This run uses the IHP SG13G2 PDK with a modified .lib file. The gates' delay, capacitance and power values were changed, so the results differ from those of the original IHP SG13G2. The other PDK files (.lef, .gds, wire RC) are unchanged.

**src/rtl/pc_unit.sv**
```systemverilog
// pc_unit: RV32I fetch-stage program counter with prioritised redirects, epc and boot/run/halt control.
// Latency: redirect/trap visible on pc_out one cycle later; backpressure: stall holds pc_out, redirects override it.
module pc_unit #(
    parameter int unsigned        A_WIDTH      = 32,
    parameter logic [A_WIDTH-1:0] RESET_VECTOR = '0,
    parameter logic [A_WIDTH-1:0] TRAP_VECTOR  = A_WIDTH'(32'h0000_0100)
) (
    input  logic               clk,
    input  logic               rst,
    input  logic               stall,
    input  logic               trap_req,
    input  logic [A_WIDTH-1:0] trap_epc,
    input  logic               mret,
    input  logic               ex_branch_taken,
    input  logic [A_WIDTH-1:0] ex_branch_target,
    input  logic               id_jump,
    input  logic [A_WIDTH-1:0] id_jump_target,
    input  logic               halt_req,
    input  logic               resume,
    output logic [A_WIDTH-1:0] pc_out,
    output logic [A_WIDTH-1:0] pc_plus4,
    output logic               fetch_valid,
    output logic [A_WIDTH-1:0] epc,
    output logic               misalign_fault,
    output logic               halted
);

    localparam logic [1:0] ST_BOOT = 2'b00;
    localparam logic [1:0] ST_RUN  = 2'b01;
    localparam logic [1:0] ST_HALT = 2'b10;

    logic [1:0]         state_q, state_d;
    logic [A_WIDTH-1:0] pc_q, pc_d;
    logic [A_WIDTH-1:0] epc_q, epc_d;
    logic               fault_q, fault_d;

    logic               redir_vld;
    logic [A_WIDTH-1:0] redir_tgt;
    logic               redir_misalign;

    // EX redirect wins over ID: the ID jump belongs to a younger, squashed instruction.
    always_comb begin
        redir_vld      = ex_branch_taken | id_jump;
        redir_tgt      = ex_branch_taken ? ex_branch_target : id_jump_target;
        redir_misalign = |redir_tgt[1:0];
    end

    always_comb begin
        state_d = state_q;
        pc_d    = pc_q;
        epc_d   = epc_q;
        fault_d = 1'b0;
        case (state_q)
            ST_BOOT: begin
                state_d = ST_RUN;
            end
            ST_RUN: begin
                if (trap_req) begin
                    pc_d  = TRAP_VECTOR;
                    epc_d = trap_epc;
                end else if (mret) begin
                    pc_d = epc_q;
                end else if (redir_vld) begin
                    if (redir_misalign) begin
                        pc_d    = TRAP_VECTOR;
                        epc_d   = redir_tgt;
                        fault_d = 1'b1;
                    end else begin
                        pc_d = redir_tgt;
                    end
                end else if (halt_req) begin
                    state_d = ST_HALT;
                end else if (!stall) begin
                    pc_d = pc_q + A_WIDTH'(4);
                end
            end
            ST_HALT: begin
                if (resume) begin
                    state_d = ST_RUN;
                end
            end
            default: begin
                state_d = ST_BOOT;
            end
        endcase
    end

    always_ff @(posedge clk or posedge rst) begin
        if (rst) begin
            state_q <= ST_BOOT;
            pc_q    <= RESET_VECTOR;
            epc_q   <= '0;
            fault_q <= 1'b0;
        end else begin
            state_q <= state_d;
            pc_q    <= pc_d;
            epc_q   <= epc_d;
            fault_q <= fault_d;
        end
    end

    assign pc_out         = pc_q;
    assign pc_plus4       = pc_q + A_WIDTH'(4);
    assign epc            = epc_q;
    assign misalign_fault = fault_q;
    assign fetch_valid    = (state_q == ST_RUN);
    assign halted         = (state_q == ST_HALT);

endmodule

```
**config.mk**
```make
export PLATFORM = ihp-sg13g2
export DESIGN_NAME = pc_unit
export DESIGN_NICKNAME = d
export VERILOG_FILES = /design/src/rtl/pc_unit.sv
export SDC_FILE = /design/constraint.sdc
export NUM_CORES = 1
export LEC_CHECK = 0
export ABC_AREA = 1
export BUFFER_PORTS_ARGS = -buffer_cell sg13g2_buf_2
export CORE_MARGIN = 35
export CORE_UTILIZATION = 50
export CTS_BUF_LIST = sg13g2_buf_8
export DETAILED_ROUTE_END_ITERATION = 8
export LIB_FILES = /design/modified/sg13g2_stdcell_typ_1p20V_25C.lib
export PLACE_DENSITY = 0.83
export SYNTH_ARGS = -nofsm -noshare
export SYNTH_HDL_FRONTEND = slang
export SYNTH_SLANG_ARGS = --single-unit
```
**constraint.sdc**
```tcl
create_clock -name clk -period 10.6 [get_ports clk]
set_input_delay 2.65 -clock clk [delete_from_list [all_inputs] [get_ports clk]]
set_output_delay 2.65 -clock clk [all_outputs]
set_load 0.02 [all_outputs]
```
**ihp-sg13g2_excerpts/config.mk**
```make
# From ihp-sg13g2/config.mk (excerpt)
# A value set with ?= is a default, which the design's own settings replace.
export DONT_USE_CELLS += \
sg13g2_lgcp_1 \
sg13g2_sighold \
sg13g2_slgcp_1 \
sg13g2_dfrbp_2
export IO_PLACER_V ?= Metal2
export IO_PLACER_H ?= Metal3
export MIN_ROUTING_LAYER    ?= Metal2
export MAX_ROUTING_LAYER    ?= Metal5
```
**ihp-sg13g2_excerpts/tech.lef**
```lef
# From ihp-sg13g2/lef/sg13g2_tech.lef (excerpt)
LAYER Metal2
  TYPE ROUTING ;
  DIRECTION VERTICAL ;
  PITCH 0.48 ;
  WIDTH 0.20 ;
END Metal2
LAYER Metal3
  TYPE ROUTING ;
  DIRECTION HORIZONTAL ;
  PITCH 0.42 ;
  WIDTH 0.20 ;
END Metal3
LAYER Metal4
  TYPE ROUTING ;
  DIRECTION VERTICAL ;
  PITCH 0.48 ;
  WIDTH 0.20 ;
END Metal4
LAYER Metal5
  TYPE ROUTING ;
  DIRECTION HORIZONTAL ;
  PITCH 0.42 ;
  WIDTH 0.20 ;
END Metal5
# From ihp-sg13g2/lef/sg13g2_stdcell.lef (excerpt)
SITE CoreSite
  CLASS CORE ;
  SIZE 0.48 BY 3.78 ;
END CoreSite
```
**ihp-sg13g2_excerpts/setRC.tcl**
```tcl
# From ihp-sg13g2/setRC.tcl (excerpt)
# kohm/um and pF/um, for estimates until the routed wires are extracted.
set_layer_rc -layer Metal2 -resistance 2.53519E-03 -capacitance 1.69121E-04
set_layer_rc -layer Metal3 -resistance 1.54329E-03 -capacitance 1.82832E-04
set_layer_rc -layer Metal4 -resistance 6.31424E-04 -capacitance 1.66454E-04
set_layer_rc -layer Metal5 -resistance 6.84051E-04 -capacitance 8.57431E-05
set_wire_rc -signal -resistance 2.07259E-03 -capacitance 1.73072E-04
set_wire_rc -clock -resistance 2.48603E-03 -capacitance 1.44812E-04
```
**ihp-sg13g2_excerpts/modified/cells.lib**
```liberty
/* Modified .lib (not the original IHP SG13G2 values) */
/* Excerpt of the modified library that the flow read. Cells: for some kinds of gate, the type with
   the most total area after synthesis (run 1). It also covers part of the worst setup path after
   layout (run 1). Delay tables are given for some arcs of that path, cut to the rows and columns
   near its slews and loads. The other tables are samples, cut to their first index points. Other
   cells, attributes and tables are omitted. */
/* /design/modified/sg13g2_stdcell_typ_1p20V_25C.lib (modified) */
library (sg13g2_stdcell_typ_1p20V_25C) {
  delay_model : table_lookup;
  capacitive_load_unit (1,pf);
  leakage_power_unit : "1pW";
  time_unit : "1ns";
  voltage_unit : "1V";
  nom_voltage : 1.2;
  power_lut_template (POWER_7x7ds1) {
    variable_1 : input_transition_time;
    variable_2 : total_output_net_capacitance;
  }
  lu_table_template (TIMING_DELAY_7x7ds1) {
    variable_1 : input_net_transition;
    variable_2 : total_output_net_capacitance;
  }
  power_lut_template (passive_POWER_7x1ds1) {
    variable_1 : input_transition_time;
  }
  cell (sg13g2_a22oi_1) {
    area : 10.8486;
    cell_leakage_power : 176.359;
    pin (Y) {
      direction : "output";
      function : "!((A1*A2)+(B1*B2))";
      max_capacitance : 0.3;
      timing () {
        related_pin : "A1";
        timing_sense : negative_unate;
        timing_type : combinational;
        cell_rise (TIMING_DELAY_7x7ds1) {
          index_1 ("0.0186, 0.0966, 0.174");
          index_2 ("0.001, 0.0234");
          values ( \
            "0.0648904, 0.22266", \
            "0.0984336, 0.262627", \
            "0.118381, 0.295895" \
          );
        }
      }
    }
    pin (A1) {
      direction : "input";
      capacitance : 0.00304154;
    }
    pin (A2) {
      direction : "input";
      capacitance : 0.00303378;
    }
    pin (B1) {
      direction : "input";
      capacitance : 0.00297711;
    }
    pin (B2) {
      direction : "input";
      capacitance : 0.00295508;
    }
  }
  cell (sg13g2_and2_1) {
    area : 9.072;
    cell_leakage_power : 147.243;
    pin (X) {
      direction : "output";
      function : "(A*B)";
      max_capacitance : 0.3;
      timing () {
        related_pin : "A";
        timing_sense : positive_unate;
        timing_type : combinational;
        cell_rise (TIMING_DELAY_7x7ds1) {
          index_1 ("0.0186, 0.0966");
          index_2 ("0.001, 0.0234");
          values ( \
            "0.0895016, 0.182361", \
            "0.132958, 0.227131" \
          );
        }
      }
    }
    pin (A) {
      direction : "input";
      capacitance : 0.0020849;
    }
    pin (B) {
      direction : "input";
      capacitance : 0.00207962;
    }
  }
  cell (sg13g2_buf_1) {
    area : 7.2576;
    cell_leakage_power : 111.42;
    pin (X) {
      direction : "output";
      function : "A";
      max_capacitance : 0.3;
    }
    pin (A) {
      direction : "input";
      capacitance : 0.00192388;
    }
  }
  cell (sg13g2_buf_2) {
    area : 9.072;
    pin (X) {
      direction : "output";
      function : "A";
      max_capacitance : 0.6;
      timing () {
        related_pin : "A";
        timing_sense : positive_unate;
        timing_type : combinational;
        cell_rise (TIMING_DELAY_7x7ds1) {
          index_1 ("0.0186, 0.0966");
          index_2 ("0.001, 0.0468");
          values ( \
            "0.0841024, 0.189303", \
            "0.140263, 0.247085" \
          );
        }
      }
    }
    pin (A) {
      direction : "input";
      capacitance : 0.00222637;
    }
  }
  cell (sg13g2_dfrbpq_1) {
    area : 48.9888;
    cell_leakage_power : 847.457;
    pin (Q) {
      direction : "output";
      function : "IQ";
      max_capacitance : 0.3;
      timing () {
        related_pin : "CLK";
        timing_sense : non_unate;
        timing_type : rising_edge;
        cell_rise (TIMING_DELAY_7x7ds1) {
          index_1 ("0.0186, 0.0966");
          index_2 ("0.001, 0.0234, 0.039");
          values ( \
            "0.135991, 0.192754, 0.230439", \
            "0.168678, 0.225941, 0.263727" \
          );
        }
      }
    }
    pin (CLK) {
      direction : "input";
      capacitance : 0.00274198;
      internal_power () {
        rise_power (passive_POWER_7x1ds1) {
          index_1 ("0.0186, 0.0966, 0.174");
          values ( \
            "0.00618621, 0.00596988, 0.00598466" \
          );
        }
      }
    }
    pin (D) {
      direction : "input";
      capacitance : 0.00140542;
    }
    pin (RESET_B) {
      direction : "input";
      capacitance : 0.00503579;
    }
    ff (IQ,IQN) {
      clear : "RESET_B'";
      clocked_on : "CLK";
      next_state : "D";
    }
  }
  cell (sg13g2_inv_1) {
    area : 5.4432;
    cell_leakage_power : 115.926;
    pin (Y) {
      direction : "output";
      function : "!(A)";
      max_capacitance : 0.3;
      timing () {
        related_pin : "A";
        timing_sense : negative_unate;
        timing_type : combinational;
        cell_rise (TIMING_DELAY_7x7ds1) {
          index_1 ("0.0186, 0.0966, 0.174");
          index_2 ("0.001, 0.0234, 0.039");
          values ( \
            "0.0273511, 0.112913, 0.170422", \
            "0.0529784, 0.169414, 0.229215", \
            "0.0657809, 0.21417, 0.280945" \
          );
        }
      }
    }
    pin (A) {
      direction : "input";
      capacitance : 0.0030395;
    }
  }
  cell (sg13g2_mux2_1) {
    area : 18.144;
    cell_leakage_power : 270.973;
    pin (X) {
      direction : "output";
      function : "(!S*A0)+(S*A1)";
      max_capacitance : 0.3;
      timing () {
        related_pin : "A0";
        timing_sense : positive_unate;
        timing_type : combinational;
        cell_rise (TIMING_DELAY_7x7ds1) {
          index_1 ("0.0186, 0.0966");
          index_2 ("0.001, 0.0234, 0.039");
          values ( \
            "0.0769849, 0.1458, 0.189055", \
            "0.111591, 0.18073, 0.22408" \
          );
        }
      }
    }
    pin (A0) {
      direction : "input";
      capacitance : 0.00294738;
    }
    pin (A1) {
      direction : "input";
      capacitance : 0.00305769;
    }
    pin (S) {
      direction : "input";
      capacitance : 0.00535333;
    }
  }
  cell (sg13g2_nand2b_1) {
    area : 9.072;
    cell_leakage_power : 230.226;
    pin (Y) {
      direction : "output";
      function : "!(!A_N*B)";
      max_capacitance : 0.3;
      internal_power () {
        related_pin : "B";
        rise_power (POWER_7x7ds1) {
          index_1 ("0.0186, 0.0966, 0.174");
          index_2 ("0.001, 0.0234");
          values ( \
            "0.00158892, 0.001708", \
            "0.00147641, 0.00160542", \
            "0.00157782, 0.00155849" \
          );
        }
      }
    }
    pin (A_N) {
      direction : "input";
      capacitance : 0.00177132;
    }
    pin (B) {
      direction : "input";
      capacitance : 0.00239004;
    }
  }
  cell (sg13g2_nand2b_2) {
    area : 14.5152;
    pin (Y) {
      direction : "output";
      function : "!(!A_N*B)";
      max_capacitance : 0.6;
      timing () {
        related_pin : "B";
        timing_sense : negative_unate;
        timing_type : combinational;
        cell_rise (TIMING_DELAY_7x7ds1) {
          index_1 ("0.174, 0.3294");
          index_2 ("0.001, 0.0468, 0.078");
          values ( \
            "0.0581054, 0.19862, 0.259865", \
            "0.0711347, 0.262449, 0.339576" \
          );
        }
      }
    }
    pin (A_N) {
      direction : "input";
      capacitance : 0.00173775;
    }
    pin (B) {
      direction : "input";
      capacitance : 0.00443637;
    }
  }
  cell (sg13g2_nand3_1) {
    area : 9.072;
    pin (Y) {
      direction : "output";
      function : "!(A*B*C)";
      max_capacitance : 0.3;
      timing () {
        related_pin : "A";
        timing_sense : negative_unate;
        timing_type : combinational;
        cell_fall (TIMING_DELAY_7x7ds1) {
          index_1 ("0.0966, 0.174, 0.3294");
          index_2 ("0.001, 0.0234, 0.039");
          values ( \
            "0.0846931, 0.264839, 0.379022", \
            "0.104473, 0.307841, 0.424284", \
            "0.131938, 0.379673, 0.507671" \
          );
        }
      }
    }
    pin (A) {
      direction : "input";
      capacitance : 0.00227502;
    }
    pin (B) {
      direction : "input";
      capacitance : 0.0023775;
    }
    pin (C) {
      direction : "input";
      capacitance : 0.00235354;
    }
  }
  cell (sg13g2_nor2_1) {
    area : 7.2576;
    cell_leakage_power : 82.0943;
    pin (Y) {
      direction : "output";
      function : "!(A+B)";
      max_capacitance : 0.3;
      internal_power () {
        related_pin : "B";
        rise_power (POWER_7x7ds1) {
          index_1 ("0.0186, 0.0966, 0.174");
          index_2 ("0.001, 0.0234");
          values ( \
            "0.00201821, 0.00239569", \
            "0.00194284, 0.00216684", \
            "0.00208206, 0.00214686" \
          );
        }
      }
    }
    pin (A) {
      direction : "input";
      capacitance : 0.00264539;
    }
    pin (B) {
      direction : "input";
      capacitance : 0.00253958;
    }
  }
  cell (sg13g2_nor3_2) {
    area : 16.3296;
    pin (Y) {
      direction : "output";
      function : "!(A+B+C)";
      max_capacitance : 0.6;
      timing () {
        related_pin : "C";
        timing_sense : negative_unate;
        timing_type : combinational;
        cell_rise (TIMING_DELAY_7x7ds1) {
          index_1 ("0.174, 0.3294, 0.6408");
          index_2 ("0.001, 0.0468");
          values ( \
            "0.0988735, 0.369869", \
            "0.121998, 0.439913", \
            "0.155415, 0.554491" \
          );
        }
      }
    }
    pin (A) {
      direction : "input";
      capacitance : 0.00501093;
    }
    pin (B) {
      direction : "input";
      capacitance : 0.00500407;
    }
    pin (C) {
      direction : "input";
      capacitance : 0.00484751;
    }
  }
  cell (sg13g2_o21ai_1) {
    area : 9.072;
    cell_leakage_power : 113.976;
    pin (Y) {
      direction : "output";
      function : "!((A1+A2)*B1)";
      max_capacitance : 0.3;
      timing () {
        related_pin : "A1";
        timing_sense : negative_unate;
        timing_type : combinational;
        cell_rise (TIMING_DELAY_7x7ds1) {
          index_1 ("0.0186, 0.0966");
          index_2 ("0.001, 0.0234");
          values ( \
            "0.0835519, 0.279534", \
            "0.119185, 0.32004" \
          );
        }
      }
    }
    pin (A1) {
      direction : "input";
      capacitance : 0.00289953;
    }
    pin (A2) {
      direction : "input";
      capacitance : 0.00287292;
    }
    pin (B1) {
      direction : "input";
      capacitance : 0.00276028;
    }
  }
  cell (sg13g2_or2_1) {
    area : 9.072;
    cell_leakage_power : 121.789;
    pin (X) {
      direction : "output";
      function : "(A+B)";
      max_capacitance : 0.3;
      timing () {
        related_pin : "A";
        timing_sense : positive_unate;
        timing_type : combinational;
        cell_rise (TIMING_DELAY_7x7ds1) {
          index_1 ("0.0186, 0.0966, 0.174");
          index_2 ("0.001, 0.0234");
          values ( \
            "0.0738404, 0.160267", \
            "0.122525, 0.209637", \
            "0.153921, 0.242172" \
          );
        }
      }
    }
    pin (A) {
      direction : "input";
      capacitance : 0.00237;
    }
    pin (B) {
      direction : "input";
      capacitance : 0.00220524;
    }
  }
  cell (sg13g2_xnor2_1) {
    area : 14.5152;
    cell_leakage_power : 317.47;
    pin (Y) {
      direction : "output";
      function : "!(A^B)";
      max_capacitance : 0.3;
      timing () {
        related_pin : "A";
        timing_sense : non_unate;
        timing_type : combinational;
        cell_rise (TIMING_DELAY_7x7ds1) {
          index_1 ("0.0186, 0.0966, 0.174");
          index_2 ("0.001, 0.0234");
          values ( \
            "0.0728908, 0.249796", \
            "0.109797, 0.292901", \
            "0.132723, 0.330132" \
          );
        }
      }
    }
    pin (A) {
      direction : "input";
      capacitance : 0.0053407;
    }
    pin (B) {
      direction : "input";
      capacitance : 0.00483389;
    }
  }
}
```
(results with the modified .lib)
# The excerpt's cells in the synthesized netlist (run 1)
# synth_cells_by_type
cell_type,count,area_um2
dfrbpq_1,67,3282.2
nor2_1,106,769.3
nand2b_1,52,471.7
a22oi_1,35,379.7
inv_1,68,370.1
buf_1,34,246.8
o21ai_1,26,235.9
xnor2_1,11,159.7
nand3_1,10,90.7
nor3_2,5,81.6
and2_1,7,63.5
mux2_1,3,54.4
nand2b_2,2,29.0
or2_1,1,9.1
types not in the excerpt (14),152,1640.2
all cells,579,7884.1

# Worst setup path after layout (run 1), arc by arc
# Extracted parasitics: loads include the wires, and delays are computed at the effective capacitance, not at the whole load.
# layout_launch
kind,register to output
launch_clock_arrival_ns,0.3366
# layout_path_arcs
cell_type,pins,edges,input_wire_delay_ns,in_slew_ns,fanout,load_cap_pF,arc_delay_ns,t_out_ns
dfrbpq_1,CLK to Q,rise to rise,0.0000,0.0464,5,0.0237,0.2052,0.5418
nand3_1,B to Y,rise to fall,0.0001,0.0889,4,0.0183,0.2285,0.7704
nor3_2,C to Y,fall to rise,0.0002,0.2134,4,0.0215,0.2309,1.0015
nand4_1,A to Y,rise to fall,0.0004,0.2180,4,0.0211,0.3638,1.3656
nor3_2,C to Y,fall to rise,0.0004,0.3406,4,0.0183,0.2442,1.6102
nand4_1,A to Y,rise to fall,0.0002,0.2175,4,0.0253,0.4085,2.0189
nor3_2,C to Y,fall to rise,0.0006,0.3827,4,0.0171,0.2441,2.2636
nand4_1,A to Y,rise to fall,0.0002,0.2159,4,0.0199,0.3488,2.6126
nor3_2,C to Y,fall to rise,0.0001,0.3241,4,0.0185,0.2417,2.8545
nand4_1,A to Y,rise to fall,0.0004,0.2162,4,0.0231,0.3854,3.2403
nor3_2,C to Y,fall to rise,0.0004,0.3576,6,0.0206,0.2641,3.5048
nand3_1,A to Y,rise to fall,0.0002,0.2369,3,0.0133,0.2369,3.7419
nand2b_2,B to Y,fall to rise,0.0000,0.1987,2,0.0059,0.0761,3.8180
and2_1,A to X,rise to rise,0.0000,0.0635,1,0.0030,0.1229,3.9409
buf_2,A to X,rise to rise,0.0000,0.0371,1,0.0239,0.1500,4.0910
# layout_capture
arrival_ns,4.0915
t_required_ns,7.9500
slack_ns,3.8585

(results with the modified .lib)
==> run metrics, run 1 <==
# DRC 0; Place WS 4270 ps; Util after Layout 0.676; Worst Hold Class reg -> reg; max-fanout violation count 1; routed vias 4855; Placed Instances 799; post-synthesis area per instance 13.6 sq um; DR pass1 iterations 4; IO Count 204; P_leak 581 nW; Crit. End Element primary output; GP Congestion 0.592; Final nets 923; Setup crit start kind flop; CORE AREA 15200 sq um; Core Rows 32; Routed WL per cell 30.1 microns; die area 38300 sq um; placed cell area 9770 sq um; clock slew at reported path FFs 50 ps; Fmax 0.148 GHz; DRT iter0 DRCs 356; Gate Count Post-Synth 579; Final HPWL DP 21400 microns; Synth cell types 28; IO Port Bufs 203; Max Root-Sink Buffers 2; CP Class reg -> out; TritonCTS Buffers 17; antenna cells 0; setup TNS 0 ps; post-cts hold buffer count 0; crit path max fanout 6; slowest stage delay, CP 410 ps; Final Hold Viols 0; # Max-Cap Violations 0; latest clock arrival within the worst-skew pair 340 ps; Worst path most repeated cell nor3_2; setup violators final 0; H-tree Lvls 4; Area Overhead vs Synth 29.9%; Seq/Total Area, Yosys 0.416; Post CTS Setup Buffer Count 0; Critical path buffers and inverters 1; total wire length 24900 microns; Crit path required time 7950 ps; failing checks max-fanout violations; final non-filler cell total 829; antenna violations before repair 0; Sink Count 67; syn nets 684; setup ws final 3860 ps; critical path's top delay family simple AND/OR/NAND/NOR gates; Tcrit/Tclk final 0.636; GRT overflow 0; DIE HEIGHT 196 microns; CP Cell Sequence nand3_1 > nor3_2 > nand4_1 > nor3_2 > nand4_1 > nor3_2 > nand4_1 > nor3_2 > nand4_1 > nor3_2 > nand3_1 > nand2b_2 > and2_1 > buf_2; critical path's slowest cell nand4_1; Mapped Area 7890 sq um; fin. max-slew vios 0; RSZ-0062 raised after global routing false; ANT nets after route 0; share of cells above drive strength 1 0.280; Worst Skew 6.26 ps; Worst-Margin Slew 383 ps; commonest cells after routing, fill and taps aside buf_2, nor2_1, inv_1; gr usage total 0.0839; yosys warns 1; Max VDD drop 1.45 mV; first-pass GRT wire length 36200 microns; crit path DAT 4090 ps; CTS tree built; fin area 10200 sq um; Slew HR 0.847; TAP cells 0; post-synthesis register bit count 67; status complete, but fails checks; min Tclk post-route 6740 ps; clk root buf buf_8; Die X-Extent 196 microns; number of gates resized after CTS 0; power per cell area 97.3 nW/um^2; pin count of the biggest net entering global routing 17; vias in the first global route 4712; Starting Density 0.520; most common cell after layout, fill and taps aside buf_2; Vias per Instance 5.86
final cells by class:
| class | count | area [sq um] |
|---|---|---|
| fill | 795 | 4910 |
| timing repair buffer | 262 | 2270 |
| inverter | 69 | 377 |
| sequential | 67 | 3280 |
| multi-input combinational | 401 | 3840 |
| clock inverter | 13 | 70.8 |
| clock buffer | 17 | 401 |
cell usage after synthesis:
| master | instances | area [sq um] |
|---|---|---|
| a221oi_1 | 20 | 290 |
| mux2_2 | 1 | 20.0 |
| buf_4 | 6 | 87.1 |
| nand2b_1 | 52 | 472 |
| inv_1 | 68 | 370 |
| buf_8 | 2 | 47.2 |
| nor3_2 | 5 | 81.6 |
| nand2_1 | 31 | 225 |
| buf_1 | 34 | 247 |
| xnor2_1 | 11 | 160 |
| nor3_1 | 5 | 45.4 |
| nand3_1 | 10 | 90.7 |
| xor2_1 | 2 | 29.0 |
| nor2_1 | 106 | 769 |
| nand4_1 | 5 | 54.4 |
| a21oi_1 | 39 | 354 |
| inv_2 | 1 | 7.26 |
| a21o_1 | 29 | 368 |
| a21oi_2 | 2 | 29.0 |
| mux2_1 | 3 | 54.4 |
| or2_1 | 1 | 9.07 |
| dfrbpq_1 | 67 | 3280 |
| a22oi_1 | 35 | 380 |
| nor2_2 | 1 | 10.9 |
| nand2b_2 | 2 | 29.0 |
| and2_1 | 7 | 63.5 |
| o21ai_1 | 26 | 236 |
| nor2b_1 | 8 | 72.6 |
metrics by stage:
step | hold WS [ps] | total power [W]
after floorplan | 317 | 0.000599
after global placement | 292 | 0.000809
after detailed placement | 295 | 0.000829
after CTS | 309 | 0.00101
after global routing | 324 | 0.00107
final | 311 | 0.000997
worst register-to-register path, delay by kind of cell (launching register included):
family,cells,stage delay (ps)
AOI/OAI and AO/OA,1,100
DFF,1,210
and+or+nand+nor,13,3410
sequential cells by signal (all words and copies together), names as in the netlist:
name	cells
epc	32
state_q	2
misalign_fault	1
pc_out	32
layer usage:
layer	vias to the layer above	part of all wire	wire length, microns	global-route usage
Metal5	-	0.0014	35	0
Metal4	5	0.032	802	0
Metal3	151	0.43	10700	0.128
Metal2	2241	0.54	13400	0.217
Metal1	2458	-	-	-
path summary, 6_finish.rpt:
path	from	to	slack (ps)	cells past startpoint
setup / recovery	pc_out[3]	pc_plus4[30]	3860	14
hold / removal	epc[24]	epc[24]	310	2
setup reg to reg	pc_out[3]	pc_out[30]	6770	14
hold reg to reg	epc[24]	epc[24]	310	2
max in group asynchronous	rst	epc[0]	6730	5
min in group asynchronous	rst	epc[17]	2710	2
report_power, final:
part	total [W]	switching (W)	internal, W
sequential	0.000342	0.0000604	0.000282
combinational	0.000481	0.000325	0.000156
clock	0.000174	0.0000721	0.000102
cell families (layout without fill, tap and decap cells):
family / count (synthesis) / in the layout / share of synthesized area
AOI/OAI and AO/OA: 151 / 151 / 0.210
xor gates and xnor gates: 13 / 13 / 0.0239
buffers and inverters: 111 / 361 / 0.0962
DFF: 67 / 67 / 0.416
muxes: 4 / 4 / 0.00944
and+or+nand+nor: 233 / 233 / 0.244
Note: power is estimated with default switching activity, not from simulation.
==> inputs of run 2 (changes only) <==
--- a/config.mk
+++ b/config.mk
@@ -8,11 +8,11 @@
 export ABC_AREA = 1
 export BUFFER_PORTS_ARGS = -buffer_cell sg13g2_buf_2
 export CORE_MARGIN = 35
-export CORE_UTILIZATION = 50
+export CORE_UTILIZATION = 46
 export CTS_BUF_LIST = sg13g2_buf_8
 export DETAILED_ROUTE_END_ITERATION = 8
 export LIB_FILES = /design/modified/sg13g2_stdcell_typ_1p20V_25C.lib
-export PLACE_DENSITY = 0.83
+export PLACE_DENSITY = 0.8
 export SYNTH_ARGS = -nofsm -noshare
 export SYNTH_HDL_FRONTEND = slang
 export SYNTH_SLANG_ARGS = --single-unit
==> constraint.sdc (replaced) <==
create_clock -name clk -period 5.52 [get_ports clk]
set_input_delay 1.38 -clock clk [delete_from_list [all_inputs] [get_ports clk]]
set_output_delay 1.38 -clock clk [all_outputs]
set_load 0.02 [all_outputs]
(results with the modified .lib)
==> run metrics, run 2 (same netlist as run 1, synthesis figures left out) <==
Final HPWL DP 21700 microns (+1.5%); CORE AREA 16300 sq um (+7.5%); Area Overhead vs Synth 30.4%; Fillers 894 (+12%); Post CTS Setup Buffer Count 0 (unchanged); setup violators final 0 (unchanged); Fmax 0.193 GHz; R2R setup slack 2030 ps (-4740 ps); Starting Density 0.484 (-0.0362); total power 0.00192 W (+92%); # DRC 0 (unchanged); CP Class reg -> out; ANT nets after route 0 (unchanged); Max Root-Sink Buffers 2 (unchanged); Metal2 wire length 13300 microns (-0.57%); first-pass GRT wire length 35900 microns (-0.78%); DR WL Metal3 11300 microns (+5.7%); DRT iter0 DRCs 319 (-10%); Tcrit/Tclk final 0.936; Crit. End Element primary output; gr usage total 0.0818 (-0.00209); TAP cells 0 (unchanged); TritonCTS Buffers 17 (unchanged); crit path DAT 3790 ps (-300 ps); antenna cells 0 (unchanged); placed cell area 9760 sq um (-0.15%); Clock Power Share 0.174 (about the same); Hold Crit Depth 2 (unchanged); vias in the first global route 4650 (-1.3%); R2R Path End pc_out[31]; IO Port Bufs 203 (unchanged); Setup crit start kind flop; Final nets 927 (+0.43%); final hold slack 312 ps (+0.919 ps); fin. max-slew vios 0 (unchanged); min Tclk post-route 5170 ps; fin area 10300 sq um (+0.32%); GP Congestion 0.600 (+1.3%); worst min-delay path startpoint epc[25]; crit path max fanout 6 (unchanged); clk root buf buf_8; status complete, but fails checks; CTS tree built; RR Startpoint pc_out[3]; Reg2Reg Depth 16 (+2); Crit path required time 4140 ps (-3810 ps); max-fanout violation count 1 (unchanged); Slew HR 0.850 (+0.00255); Vias per Instance 5.80 (-1.0%); die area 40400 sq um (+5.5%); Die X-Extent 201 microns (+2.7%); antenna violations before repair 0 (unchanged); # Max-Cap Violations 0 (unchanged); commonest cells after routing, fill and taps aside buf_2, nor2_1, inv_1; P_leak 694 nW (+19%); share of cells above drive strength 1 0.281 (+0.00106); worst-case hold path end point epc[25]; Sink Count 67 (unchanged); DIE HEIGHT 201 microns (+2.7%); total wire length 25500 microns (+2.4%); DR pass1 iterations 4 (unchanged); GRT overflow 0 (unchanged); Psw 0.000882 W (+93%); Final Hold Viols 0 (unchanged); Worst-Margin Slew 376 ps (-6.38 ps); Max VDD drop 6.56 mV (+350%); post-cts hold buffer count 0 (unchanged); Switching Fraction 0.460 (+0.00125); routed vias 4829 (-0.54%); Top Metal Used Metal5; Routed WL per cell 30.6 microns (+1.9%); number of gates resized after CTS 0 (unchanged); wire length on Metal4 889 microns (+11%); failing checks max-fanout violations; Reg power frac 0.343 (about the same); Int Power 0.00104 W (+92%); IO Count 204 (unchanged); CP startpoint pc_out[3]; Worst Skew 6.18 ps (-0.0791 ps); most common cell after layout, fill and taps aside buf_2; power per cell area 187 nW/um^2 (+92%); Core Rows 33 (+3.1%); pin count of the biggest net entering global routing 17 (unchanged); latest clock arrival within the worst-skew pair 340 ps (about the same); clock slew at reported path FFs 40 ps (about the same); H-tree Lvls 4 (unchanged); Comb power frac 0.482 (about the same); Worst Hold Class reg -> reg
-- run 2: how the worst max path moves through the flow --
stage,cells after the start,slack [ps],end
2_1_floorplan,18,1420,pc_plus4[30]
3_3_place_gp,14,790,pc_plus4[30]
3_5_place_dp,14,480,pc_plus4[30]
4_1_cts,14,50,pc_plus4[30]
5_1_grt,16,-10,pc_plus4[30]
6_report,16,350,pc_plus4[30]
-- run 2: final cells by class --
type	instances	area (sq um)	area share
Sequential cell	67	3280	0.319
Clock inverter	13	70.8	0.00688
Timing Repair Buffer	266	2300	0.224
Clock buffer	17	401	0.0390
Multi-Input combinational cell	401	3840	0.374
Inverter	69	377	0.0367
-- run 2: worst max-delay path, stage by stage (launching register included) --
cell      delay (ps)
dfrbpq_1         200
nand3_1          230
nor3_2           230
nand4_1          370
nor3_2           250
nand4_1          180
buf_2            200
nor3_2           190
nand4_1          280
nor3_2           210
nand4_1          180
buf_2            200
nor3_2           180
nand3_1          210
nand2b_2          80
and2_1           120
buf_2            150
-- run 2: per-layer routing --
| layer | global-route usage | vias up |
|---|---|---|
| Metal2 | 0.204 | 2200 |
| Metal5 | 0 | - |
| Metal3 | 0.129 | 161 |
| Metal4 | 0.00175 | 2 |
| Metal1 | - | 2466 |
-- run 2: power groups by stage --
stage	sequential, W	clock [W]	combinational (W)
4_1_cts	0.000657	0.000338	0.000939
6_report	0.000659	0.000335	0.000926
3_3_place_gp	0.000649	0	0.000913
2_1_floorplan	0.000762	0	0.000388
3_5_place_dp	0.000661	0	0.000932
5_1_grt	0.000678	0.000361	0.00102
-- run 2: per-stage QoR --
stage	instances	TNS (ps)	util	worst slack, ps
finish	833	0	0.631	351
global route	833	-13.0	0.631	-13.0
CTS	827	0	0.628	47.4
detailed placement	797	0	0.599	482
global placement	797	0	0.599	789
floorplan	579	0	-	1420
==> inputs of run 3 (changes only) <==
--- a/config.mk
+++ b/config.mk
@@ -10,9 +10,10 @@
 export CORE_MARGIN = 35
 export CORE_UTILIZATION = 46
 export CTS_BUF_LIST = sg13g2_buf_8
+export CTS_CLUSTER_DIAMETER = 150
 export DETAILED_ROUTE_END_ITERATION = 8
 export LIB_FILES = /design/modified/sg13g2_stdcell_typ_1p20V_25C.lib
-export PLACE_DENSITY = 0.8
+export PLACE_DENSITY = 0.89
 export SYNTH_ARGS = -nofsm -noshare
 export SYNTH_HDL_FRONTEND = slang
 export SYNTH_SLANG_ARGS = --single-unit
(results with the modified .lib)
==> run metrics, run 3 (same netlist as run 1, synthesis figures left out) <==
critical path's slowest cell nand4_1; latest clock arrival within the worst-skew pair 340 ps (about the same); CORE AREA 16300 sq um (unchanged); Area Overhead vs Synth 30.6%; CP Class reg -> out; clock slew at reported path FFs 50 ps (about the same); final non-filler cell total 836 (+0.36%); Critical path buffers and inverters 2 (-1); Post CTS Setup Buffer Count 0 (unchanged); fin area 10300 sq um (+0.21%); status complete, but fails checks; wire length on Metal4 717 microns (-19%); max-fanout violation count 1 (unchanged); total wire length 25200 microns (-1.5%); CTS tree built; Crit path required time 4140 ps (about the same); setup violators final 0 (unchanged); commonest cells after routing, fill and taps aside buf_2, nor2_1, inv_1; ANT nets after route 0 (unchanged); power per cell area 186 nW/um^2 (-0.43%); Final nets 930 (+0.32%); Setup crit start kind flop; CP startpoint pc_out[3]; pin count of the biggest net entering global routing 17 (unchanged); Crit. End Element primary output; share of cells above drive strength 1 0.280 (-0.00101); placed cell area 9780 sq um (+0.17%); Max VDD drop 2.63 mV (-60%); Sink Count 67 (unchanged); Worst path most repeated cell nor3_2; crit path max fanout 6 (unchanged); Starting Density 0.484 (unchanged); die area 40400 sq um (unchanged); # Max-Cap Violations 0 (unchanged); # DRC 0 (unchanged); first-pass GRT wire length 35600 microns (-0.84%); RR Startpoint pc_out[3]; Die X-Extent 201 microns (unchanged); crit path DAT 3830 ps (+40 ps); TritonCTS Buffers 17 (unchanged); IO Count 204 (unchanged); Worst Skew 7.51 ps (+1.33 ps); most common cell after layout, fill and taps aside buf_2; DR WL Metal3 11100 microns (-2.1%); clk root buf buf_8; Placed Instances 799 (+0.25%); H-tree Lvls 4 (unchanged); fin. max-slew vios 0 (unchanged); slowest stage delay, CP 340 ps (-30 ps); final hold slack 304 ps (-7.80 ps); antenna violations before repair 0 (unchanged); TAP cells 0 (unchanged); Worst Hold Class reg -> reg; antenna cells 0 (unchanged); routed vias 4743 (-1.8%); GRT overflow 0 (unchanged); failing checks max-fanout violations; DRT iter0 DRCs 239 (-25%); min Tclk post-route 5210 ps (+40.1 ps); Top Metal Used Metal4; Metal2 wire length 13300 microns (+0.40%); GP Congestion 0.615 (+2.4%); Tcrit/Tclk final 0.944 (+0.00726); number of gates resized after CTS 0 (unchanged); Core Rows 33 (unchanged); IO Port Bufs 203 (unchanged); Max Root-Sink Buffers 2 (unchanged); P_leak 688 nW (-0.85%); worst min-delay path startpoint epc[8]; DIE HEIGHT 201 microns (unchanged); Vias per Instance 5.67 (-2.1%); DR pass1 iterations 5 (+1); Routed WL per cell 30.1 microns (-1.8%); vias in the first global route 4657 (+0.15%); critical path's top delay family simple AND/OR/NAND/NOR gates; Slew HR 0.855 (+0.00549); Final Hold Viols 0 (unchanged); CP Cell Sequence nand3_1 > nor3_2 > nand4_1 > nor3_2 > nand4_1 > buf_2 > nor3_2 > nand4_1 > nor3_2 > nand4_1 > nor3_2 > nand3_1 > nand2b_2 > and2_1 > buf_2; Worst-Margin Slew 363 ps (-13.8 ps); Fmax 0.192 GHz (-0.77%); post-cts hold buffer count 0 (unchanged); Final HPWL DP 21600 microns (-0.71%); gr usage total 0.0814 (-0.000437)
==> run 3: cell count changes in the layout (fill, tap and decap cells not counted), sizes merged <==
| cell | previous run | this run |
|---|---|---|
| buf | 283 | 286 |
==> run 3: layout make-up <==
cell class,instances,area [sq um]
clock buffers,17,401
clock inverters,13,70.8
fillers,906,5990
inverters,69,377
multi-input cells,401,3840
flip-flops and latches,67,3280
repair buffers,269,2320
==> run 3: worst paths after layout <==
check                            endpoint  slack (ps)  cells after the start
min in group asynchronous         epc[18]        1490                      2
min                                epc[8]         300                      2
min reg2reg                        epc[8]         300                      2
max in group asynchronous  misalign_fault        2970                      5
max                          pc_plus4[30]         310                     15
max reg2reg                    pc_out[30]        1980                     15
==> run 3: layer usage <==
layer | vias up | GRT usage
Metal3 | 155 | 0.129
Metal2 | 2108 | 0.204
Metal5 | - | 0
Metal4 | 0 | 0.000219
Metal1 | 2480 | -
==> run 3: worst min-delay path: stages, from the launching register on <==
cell      delay [ps]
dfrbpq_1         170
nor2_1            70
a21oi_1           40
==> run 3: through the flow <==
step / total power, W / setup TNS (ps) / setup WS [ps] / utilization
finish: 0.00191 / 0 / 311 / 0.632
global route: 0.00205 / -176 / -76.6 / 0.632
CTS: 0.00193 / 0 / 88.3 / 0.629
detailed placement: 0.00159 / 0 / 507 / 0.600
global placement: 0.00156 / 0 / 793 / 0.600
floorplan: 0.00115 / 0 / 1420 / -
==> run 3: where the power goes <==
part,total (W),internal (W),switching [W]
clock network,0.000332,0.000195,0.000137
registers,0.000657,0.000541,0.000116
logic,0.000925,0.000300,0.000624
